### src/rtl/psum_accumulator.sv
// Partial-sum accumulator: sums NUM_TERMS 16Q11 terms plus bias at
// extended precision, saturates once, optional ReLU, valid/ready output.
module psum_accumulator #(
  parameter int dwidth    = 16,
  parameter int awidth    = 24,
  parameter int NUM_TERMS = 25
) (
  input  logic              clk,
  input  logic              rst,
  input  logic              start,
  input  logic [dwidth-1:0] bias,
  input  logic              relu_en,
  output logic              busy,
  input  logic              din_valid,
  output logic              din_ready,
  input  logic [dwidth-1:0] din,
  output logic              dout_valid,
  input  logic              dout_ready,
  output logic [dwidth-1:0] dout
);

  localparam int CW = 8;
  localparam int XW = awidth - dwidth;

  typedef enum logic [2:0] {
    IDLE,
    ACC,
    BIAS,
    SAT,
    OUT
  } state_t;

  state_t            state_q;
  logic [awidth-1:0] acc_q;
  logic [CW-1:0]     cnt_q;
  logic [dwidth-1:0] bias_q;
  logic              relu_q;
  logic              din_ready_q;
  logic              dout_valid_q;
  logic [dwidth-1:0] dout_q;

  logic [awidth-1:0] din_ext_d;
  logic [awidth-1:0] bias_ext_d;
  logic [XW:0]       top_d;
  logic              fits_d;
  logic [dwidth-1:0] sat_d;
  logic [dwidth-1:0] res_d;
  logic              take_d;
  logic              last_d;

  assign din_ext_d  = {{XW{din[dwidth-1]}}, din};
  assign bias_ext_d = {{XW{bias_q[dwidth-1]}}, bias_q};

  // Value fits 16 bits when every bit above the result sign matches it
  assign top_d  = acc_q[awidth-1:dwidth-1];
  assign fits_d = (&top_d) | ~(|top_d);

  always_comb begin
    sat_d = acc_q[dwidth-1:0];
    if (!fits_d) begin
      if (acc_q[awidth-1]) begin
        sat_d = {1'b1, {(dwidth-1){1'b0}}};
      end else begin
        sat_d = {1'b0, {(dwidth-1){1'b1}}};
      end
    end
  end

  assign res_d  = (relu_q && sat_d[dwidth-1]) ? '0 : sat_d;
  assign take_d = din_valid & din_ready_q;
  assign last_d = (cnt_q == CW'(NUM_TERMS - 1));

  always_ff @(posedge clk or posedge rst) begin
    if (rst) begin
      state_q      <= IDLE;
      acc_q        <= '0;
      cnt_q        <= '0;
      bias_q       <= '0;
      relu_q       <= 1'b0;
      din_ready_q  <= 1'b0;
      dout_valid_q <= 1'b0;
      dout_q       <= '0;
    end else begin
      unique case (state_q)
        IDLE: begin
          din_ready_q <= 1'b0;
          if (start) begin
            bias_q      <= bias;
            relu_q      <= relu_en;
            acc_q       <= '0;
            cnt_q       <= '0;
            din_ready_q <= 1'b1;
            state_q     <= ACC;
          end
        end
        ACC: begin
          if (take_d) begin
            acc_q <= acc_q + din_ext_d;
            cnt_q <= cnt_q + CW'(1);
            if (last_d) begin
              din_ready_q <= 1'b0;
              state_q     <= BIAS;
            end
          end
        end
        BIAS: begin
          acc_q   <= acc_q + bias_ext_d;
          state_q <= SAT;
        end
        SAT: begin
          dout_q       <= res_d;
          dout_valid_q <= 1'b1;
          state_q      <= OUT;
        end
        OUT: begin
          if (dout_ready) begin
            dout_valid_q <= 1'b0;
            state_q      <= IDLE;
          end
        end
        default: begin
          din_ready_q  <= 1'b0;
          dout_valid_q <= 1'b0;
          state_q      <= IDLE;
        end
      endcase
    end
  end

  assign busy       = (state_q != IDLE);
  assign din_ready  = din_ready_q;
  assign dout_valid = dout_valid_q;
  assign dout       = dout_q;

endmodule

### config.mk
export PLATFORM = asap7
export DESIGN_NAME = psum_accumulator
export DESIGN_NICKNAME = d
export VERILOG_FILES = /design/src/rtl/psum_accumulator.sv
export SDC_FILE = /design/constraint.sdc
export NUM_CORES = 1
export LEC_CHECK = 0
export BUFFER_PORTS_ARGS = -buffer_cell BUFx2_ASAP7_75t_R
export CAP_MARGIN = 0
export CORE_MARGIN = 1
export CORE_UTILIZATION = 23
export CORNER = BC
export CTS_BUF_LIST = BUFx16f_ASAP7_75t_R
export CTS_CLUSTER_DIAMETER = 20
export DETAILED_ROUTE_END_ITERATION = 7
export PLACE_DENSITY = 0.48
export SYNTH_ARGS = -nofsm -noshare
export SYNTH_HDL_FRONTEND = slang
export SYNTH_SLANG_ARGS = --single-unit
### constraint.sdc
# times in ps, capacitances in fF
create_clock -name clk -period 445 [get_ports clk]
set_input_delay 44.5 -clock clk [delete_from_list [all_inputs] [get_ports clk]]
set_output_delay 44.5 -clock clk [all_outputs]
set_load 3 [all_outputs]
# Word-level counts from Yosys, hierarchy flattened
# Cells that the tools add are included.
[word_totals]
reg_bits = 70
input_bits = 38
output_inout_bits = 19
word_cells = 60
[op_classes]
add_sub_neg = 3
n_eq_ne = 9
n_mux = 20
bitwise_logic = 5
reduce_logical = 15
[ops]
columns = ["cell", "n"]
rows = [
  ["24-bit case mux with 3 select lines", 1],
  ["24-bit adder", 2],
  ["16-bit 2-to-1 mux", 3],
  ["24-bit 2-to-1 mux", 2],
  ["8-bit 2-to-1 mux", 2],
  ["8-bit case mux with 2 select lines", 1],
  ["3-bit case mux with 5 select lines", 1],
  ["3-bit 2-to-1 mux", 4],
  ["3-bit AND reduction", 3],
  ["9-bit AND reduction", 1],
  ["9-bit OR reduction", 1],
  ["8-bit by 1-bit adder with 8-bit output (second input constant)", 1],
  ["8-bit by 5-bit equality test with 1-bit output (second input constant)", 1],
  ["2-bit != test (second input constant)", 4],
  ["3-bit by 2-bit equality test with 1-bit output (second input constant)", 2],
  ["1-bit case mux with 3 select lines", 2],
  ["3-bit nonzero test", 2],
  ["3-bit OR reduction", 2],
  ["1-bit 2-to-1 mux", 4],
  ["2-bit AND reduction", 2],
  ["4-bit AND reduction", 1],
  ["3-bit by 1-bit equality test with 1-bit output (second input constant)", 1],
  ["3-bit equality test (second input constant)", 1],
  ["3-bit zero test", 1],
  ["other kinds (5)", 7],
]

# Longest topological paths before layout
# Gate-level depths: netlist of run 1.
[depth]
word_depth = 6
mapped_depth = 15
depth_no_buf = 12

# Least setup slack after synthesis of run 1
# No wires, ideal clock.
[synth_timing]
path_type = "register to register"
startpoint = "register state_q[2]"
endpoint = "register acc_q[18]"
setup_ps = 15.0
arrival_time_ps = 329.0
required_time_ps = 430.0
path_slack_ps = 101.0
stages_incl_launch_ff = 16
n_path_buf = 3
synth_period_minus_slack_ps = 344.0
path_cell_list = "DFFASRHQNx1 > BUFx6f > AND2x4 > BUFx6f > BUFx3 > AO21x1 > NAND2x1 > FAx1 > OA211x2 > OA31x2 > OA31x2 > OA221x2 > OA21x2 > XNOR2x1 > OA211x2 > AOI21x1"
[synth_via]
elab_chain_len = 3
elab_cells_between_ends = 8
classes_between = "eq/ne: 4; mux: 1; reduce/logical: 3"
[synth_rtl]
columns = ["element", "line_no", "rtl"]
rows = [
  ["from (decl)", "33", "state_t state_q;"],
  ["from (signal assigned)", "75", "state_q <= IDLE;"],
  ["from (signal assigned)", "93", "state_q <= ACC;"],
  ["from (signal assigned)", "102", "state_q <= BIAS;"],
  ["3-bit by 1-bit equality test with 1-bit output (tied with other cells)", "84", "unique case (state_q)"],
  ["2-bit != test (no line) / 3-bit nonzero test (equally long branches)", "--", ""],
  ["3-bit AND reduction (no line)", "--", ""],
  ["to (signal assigned)", "98", "acc_q <= acc_q + din_ext_d;"],
  ["to (signal assigned)", "107", "acc_q <= acc_q + bias_ext_d;"],
  ["to (decl)", "34", "logic [awidth-1:0] acc_q;"],
]
# Parallel ways exist; a longest one is shown, timed or not.
# A chain may end at the register's enable or synchronous reset.

# Final worst setup path of run 1
[layout_timing]
startpoint = "register state_q[0]"
endpoint = "register acc_q[18]"
# Same word-level chain as after synthesis.

==> flow_summary.json, run 1 <==
{
  "overflow": 0,
  "cts_buffer_depth": 2,
  "wl_m2_um": 974,
  "wl_m3_um": 969,
  "path_common_cell": "OA211x2",
  "syn_to_final_growth_pct": 13.8,
  "cts_tree": "done",
  "ys_types": 46,
  "dp.final_hpwl_um": 1560,
  "fill_cells": 1655,
  "synthCells": 639,
  "crit_path_end_kind": "flip-flop",
  "critical_path_class": "reg2reg",
  "yosys-top-cells-count": "DFFASRHQNx1 (70), INVx1 (64), OA21x2 (56)",
  "cp-start-kind": "flip-flop",
  "min_path_type": "in2reg",
  "outcome": "complete, no violations",
  "antenna_left": 0,
  "powerDensity_mw_per_mm2": 24300,
  "io_pins": 57,
  "initial_core_util": 0.234,
  "drv_slew": 0,
  "insertion_delay_ps": 42,
  "cap_violations": 0,
  "drt_pre_antenna_iters": 5,
  "dieArea_sq_um": 436,
  "drive_gt1_frac": 0.368,
  "cts_buffers": 9,
  "grt_util_all_layers": 0.0587,
  "vias": 6359,
  "cts_hold_buf": 0,
  "p_leak_nw": 49.9,
  "die_h_um": 20.9,
  "htreeDepth": 3,
  "dpl_cell_area_sq_um": 89.9,
  "highest_layer": "M5",
  "arrival_ps": 401,
  "grt_start_max_net_pins": 55,
  "synth.most_common_cell": "DFFASRHQNx1",
  "synth_area_leaders": "DFFASRHQNx1 (32%), OA21x2 (7.0%), OA211x2 (6.0%)",
  "cp_slowest_cell": "DFFASRHQNx1",
  "detail_route.wl_per_cell_um": 2.40,
  "synth-seq-cells": 70,
  "finalNetCount": 775,
  "hold_violations": 0,
  "drt-total-wl_um": 2110,
  "die_w_um": 20.9,
  "fin_skew_ps": 7.04,
  "fin_crit_sh": 0.853,
  "setup-tns-final_ps": 0,
  "via_per_inst": 7.23,
  "required_ps": 467,
  "yosysWarnings": 1,
  "ys.flop_type": "DFFASRHQNx1",
  "rrSetupSlack_ps": 66,
  "post-cts-setup-buffers": 0,
  "seq_area_frac_synth": 0.323,
  "slowest_delay_ps": 65,
  "async_flop_share": 1.00,
  "max_freq_ghz": 2.64,
  "p_total_w": 0.00226,
  "syn_area_per_cell_sq_um": 0.128,
  "path_max_fanout": 33,
  "grt_pass1_vias": 5546,
  "slew_headroom": 0.393,
  "drc_errors": 0,
  "ctsRootBufferMaster": "BUFx16f",
  "synth_top_area_share": 0.323,
  "gp_congestion": 0.576,
  "synth_area_leader_cell": "DFFASRHQNx1",
  "clock-sinks": 70,
  "tightest_slew_ps": 194,
  "cp_cell_sequence": "NAND2x2 -> BUFx3 -> OA211x2 -> OR4x1 -> OR2x2 -> OR5x1 -> OA221x2 -> OA21x2 -> XNOR2x1 -> OA211x2 -> AOI21x1",
  "setup_violations": 0,
  "netlist_area_sq_um": 82.0,
  "min_period_ps": 379,
  "core_area_sq_um": 351,
  "m4_wirelength_um": 125,
  "grt_pass1_wl_um": 3180,
  "clk_pin_slew_worst_paths_ps": 11,
  "port_buffers": 56,
  "ctsResizeCount": 0,
  "ir_worst_vdd_uv": 5210,
  "num_rows": 69,
  "drtIter0Drc": 128,
  "antenna_cells": 0,
  "rsz0062_at_grt": "no",
  "fin_area_sq_um": 93.4
}
-- sequential cells by signal, indices dropped and copies added (netlist names) --
name,flops
din_ready,1
bias_q,16
dout_valid,1
cnt_q,8
relu_q,1
acc_q,24
dout,16
state_q,3
-- report_power, final --
group	switching (W)	internal (W)	leakage, nW	total (W)
registers	0.000142	0.000383	8.00	0.000525
clock network	0.000121	0.000192	3.36	0.000313
logic	0.000740	0.000686	38.6	0.00143
-- per-layer routing --
layer  up-vias  global-route usage
M1        2393                   -
M2        3647               0.152
M3         284               0.109
M4          35              0.0152
M5           0              0.0108
M6           0                   0
M7           -                   0
-- final cells by class --
type,count,area (sq um),share of cell area
clock buffers,9,2.89,0.0309
clock inverters,7,0.583,0.00625
inverters,65,2.87,0.0308
multi-input cells,459,48.9,0.524
flip-flops and latches,70,26.5,0.284
well taps,138,4.02,0.0431
tie cells,70,3.06,0.0328
repair buffers,61,4.52,0.0484
-- layout by cell type (no fill, tap or decap), types with 17 or more instances in the layout --
master / synthesis / layout
OA211x2: 42 / 42
AOI21x1: 21 / 21
DFFASRHQNx1: 70 / 70
OR2x2: 22 / 22
AO21x1: 49 / 49
TIEHIx1: 1 / 70
INVx1: 64 / 64
OA21x2: 56 / 56
OAI21x1: 18 / 18
OR4x1: 20 / 20
NAND2x1: 32 / 32
AND3x1: 21 / 21
OR3x1: 47 / 47
BUFx2: 35 / 56
NOR2x1: 17 / 17
AND2x2: 30 / 30
-- worst max-delay path: cells and delay by family (launching register included) --
family	cells	cell delay, ps
simple gates	4	113
flops	1	65
compound gates	5	119
buf+inv	1	38
xor+xnor	1	17
-- final timing paths --
path | from | depth (start not counted) | to
hold reg to reg | din_ready$_DFFE_PP0P_ | 1 | din_ready$_DFFE_PP0P_
hold / removal | bias[13] | 2 | bias_q[13]$_DFFE_PP0P_
min in group asynchronous | rst | 2 | bias_q[5]$_DFFE_PP0P_
setup / recovery | state_q[0]$_DFFE_PP0P_ | 11 | acc_q[18]$_DFFE_PP0P_
setup reg to reg | state_q[0]$_DFFE_PP0P_ | 11 | acc_q[18]$_DFFE_PP0P_
max in group asynchronous | rst | 3 | acc_q[20]$_DFFE_PP0P_
-- through the flow --
step | util | cells | hold slack [ps] | setup slack (ps)
floorplan | - | 708 | 39.5 | 101
global placement | 0.256 | 863 | 40.7 | 77.0
detailed placement | 0.256 | 863 | 40.9 | 74.3
CTS | 0.266 | 879 | 14.7 | 67.7
global route | 0.266 | 879 | 13.1 | 51.7
finish | 0.266 | 879 | 16.6 | 65.6
-- logic make-up after synthesis --
group / count (synthesis) / synth area share
AOI/OAI and AO/OA: 222 / 0.308
DFF: 70 / 0.323
other: 1 / 0.000533
xor gates and xnor gates: 21 / 0.0414
buffers and inverters: 109 / 0.0801
and+or+nand+nor: 210 / 0.236
adders and majority gates: 6 / 0.0105
Power figures use the tool's default switching activity.
==> run 2: changes to the inputs <==
--- a/config.mk
+++ b/config.mk
@@ -9,3 +9,2 @@
 export CAP_MARGIN = 0
-export CORE_MARGIN = 1
 export CORE_UTILIZATION = 23
==> constraint.sdc (replaced) <==
# times in ps, capacitances in fF
create_clock -name clk -period 445 [get_ports clk]
set_input_delay 22.25 -clock clk [delete_from_list [all_inputs] [get_ports clk]]
set_output_delay 22.25 -clock clk [all_outputs]
set_load 3 [all_outputs]
==> run 2 against run 1 <==
  * Register-to-register slack is essentially flat
  * Sequential share of layout area shrank 0.29 points
  * First-iteration DRC count grew 3.9%
  * Wire length grew 0.28%
==> flow_summary.json, run 2 (same netlist as run 1, synthesis figures left out) <==
{
  "die_w_um": 20.9,
  "hold_violations": 0,
  "grt_start_max_net_pins": 55,
  "clk_pin_slew_worst_paths_ps": 10,
  "overflow": 0,
  "max_freq_ghz": 2.63,
  "powerDensity_mw_per_mm2": 24000,
  "tightest_slew_ps": 191,
  "arrival_ps": 402,
  "post-cts-setup-buffers": 0,
  "min_path_type": "in2reg",
  "layout_common_cells": "DFFASRHQNx1 (70), TIEHIx1 (70), BUFx2 (69)",
  "outcome": "complete, no violations",
  "core_area_sq_um": 351,
  "drt-total-wl_um": 2110,
  "cts_hold_buf": 13,
  "antenna_left": 0,
  "crit_path_end_kind": "flip-flop",
  "cts_buffers": 9,
  "slowest_delay_ps": 65,
  "cap_violations": 0,
  "grt_pass1_vias": 5591,
  "slew_headroom": 0.404,
  "wl_m2_um": 974,
  "ctsResizeCount": 0,
  "grt_util_all_layers": 0.0589,
  "m4_wirelength_um": 127,
  "ir_worst_vdd_uv": 5230,
  "min_period_ps": 380,
  "drive_gt1_frac": 0.379,
  "cp_cell_sequence": "NAND2x2 -> BUFx3 -> OA211x2 -> OR4x1 -> OR2x2 -> OR5x1 -> OA221x2 -> OA21x2 -> XNOR2x1 -> OA211x2 -> AOI21x1",
  "grt_pass1_wl_um": 3200,
  "htreeDepth": 3,
  "required_ps": 467,
  "path_common_cell": "OA211x2",
  "cts_tree": "done",
  "insertion_delay_ps": 42,
  "port_buffers": 56,
  "io_pins": 57,
  "cp_num_buf_inv": 1,
  "setup_violations": 0,
  "syn_to_final_growth_pct": 15.0,
  "cp-start-kind": "flip-flop",
  "gp_congestion": 0.576,
  "initial_core_util": 0.234,
  "fin_skew_ps": 7.19,
  "top_register": "acc_q",
  "dieArea_sq_um": 436,
  "crit_family": "compound AO/OA/AOI/OAI gates",
  "ctsRootBufferMaster": "BUFx16f",
  "min_path_cells": 3,
  "drc_errors": 0,
  "dp.final_hpwl_um": 1560,
  "num_rows": 69,
  "whs_ps": 5.50,
  "cp.depth": 11,
  "detail_route.wl_per_cell_um": 2.37,
  "largest_reg_flops": 24,
  "drtIter0Drc": 133,
  "antenna_cells": 0,
  "finalNetCount": 788,
  "fin_crit_sh": 0.853,
  "rsz0062_at_grt": "no",
  "p_leak_nw": 50.5,
  "cts_buffer_depth": 2,
  "reg2reg_depth": 11,
  "via_per_inst": 7.20,
  "setup-tns-final_ps": 0,
  "critical_path_class": "reg2reg",
  "drv_slew": 0,
  "vias": 6424,
  "cp_slowest_cell": "DFFASRHQNx1",
  "drt_pre_antenna_iters": 4,
  "die_h_um": 20.9,
  "wl_m3_um": 972,
  "clock-sinks": 70,
  "path_max_fanout": 33
}
==> run 2: changes by cell type in the layout (fill, tap and decap cells not counted) <==
| cell | before | now |
|---|---|---|
| BUFx2 | 56 | 69 |
==> run 2: worst reg2reg max path: cells and delay by family, from the launching register on <==
family                 cells  stage delay [ps]
AND/OR/NAND/NOR            4              114
XOR/XNOR                   1               17
buffers and inverters      1               39
AO/OA/AOI/OAI              5              126
flip-flops                 1               65
==> run 2: stage by stage <==
step	cells	setup slack [ps]	total power, W	utilization	area (sq um)
6_report	892	65.3	0.00227	0.269	94.3
5_1_grt	892	51.7	0.00236	0.269	94.3
4_1_cts	892	67.7	0.00228	0.269	94.3
3_5_place_dp	863	74.3	0.00195	0.256	89.9
3_3_place_gp	863	77.0	0.00195	0.256	89.9
2_1_floorplan	708	101	0.00181	-	85.1
==> run 2: worst paths after layout <==
check                                       start                      to  slack (ps)
setup / recovery           state_q[0]$_DFFE_PP0P_   acc_q[18]$_DFFE_PP0P_          65
hold / removal                           bias[15]  bias_q[15]$_DFFE_PP0P_           6
setup reg to reg           state_q[0]$_DFFE_PP0P_   acc_q[18]$_DFFE_PP0P_          65
hold reg to reg             din_ready$_DFFE_PP0P_   din_ready$_DFFE_PP0P_          41
max in group asynchronous                     rst   acc_q[20]$_DFFE_PP0P_         334
min in group asynchronous                     rst   bias_q[5]$_DFFE_PP0P_          24
==> run 2: layout make-up <==
type                            instances  area, sq um
Timing Repair Buffer                   74         5.47
Multi-Input combinational cell        459         48.9
Tap cell                              138         4.02
Sequential cell                        70         26.5
Clock inverter                          7        0.583
Tie cell                               70         3.06
Inverter                               65         2.87
Fill cell                            1660          257
Clock buffer                            9         2.89
==> run 2: where the power goes <==
| group | leakage (nW) | switching [W] | internal, W |
|---|---|---|---|
| Clock | 3.36 | 0.000122 | 0.000192 |
| Combinational | 39.2 | 0.000740 | 0.000688 |
| Sequential | 8.00 | 0.000142 | 0.000383 |
==> run 2: routing by layer <==
| layer | vias up | track usage | share of wire |
|---|---|---|---|
| M1 | 2419 | - | - |
| M2 | 3690 | 0.152 | 0.46 |
| M3 | 282 | 0.109 | 0.46 |
| M4 | 33 | 0.0149 | 0.060 |
| M5 | 0 | 0.0109 | 0.018 |
| M6 | 0 | 0 | 0 |
| M7 | - | 0 | 0 |
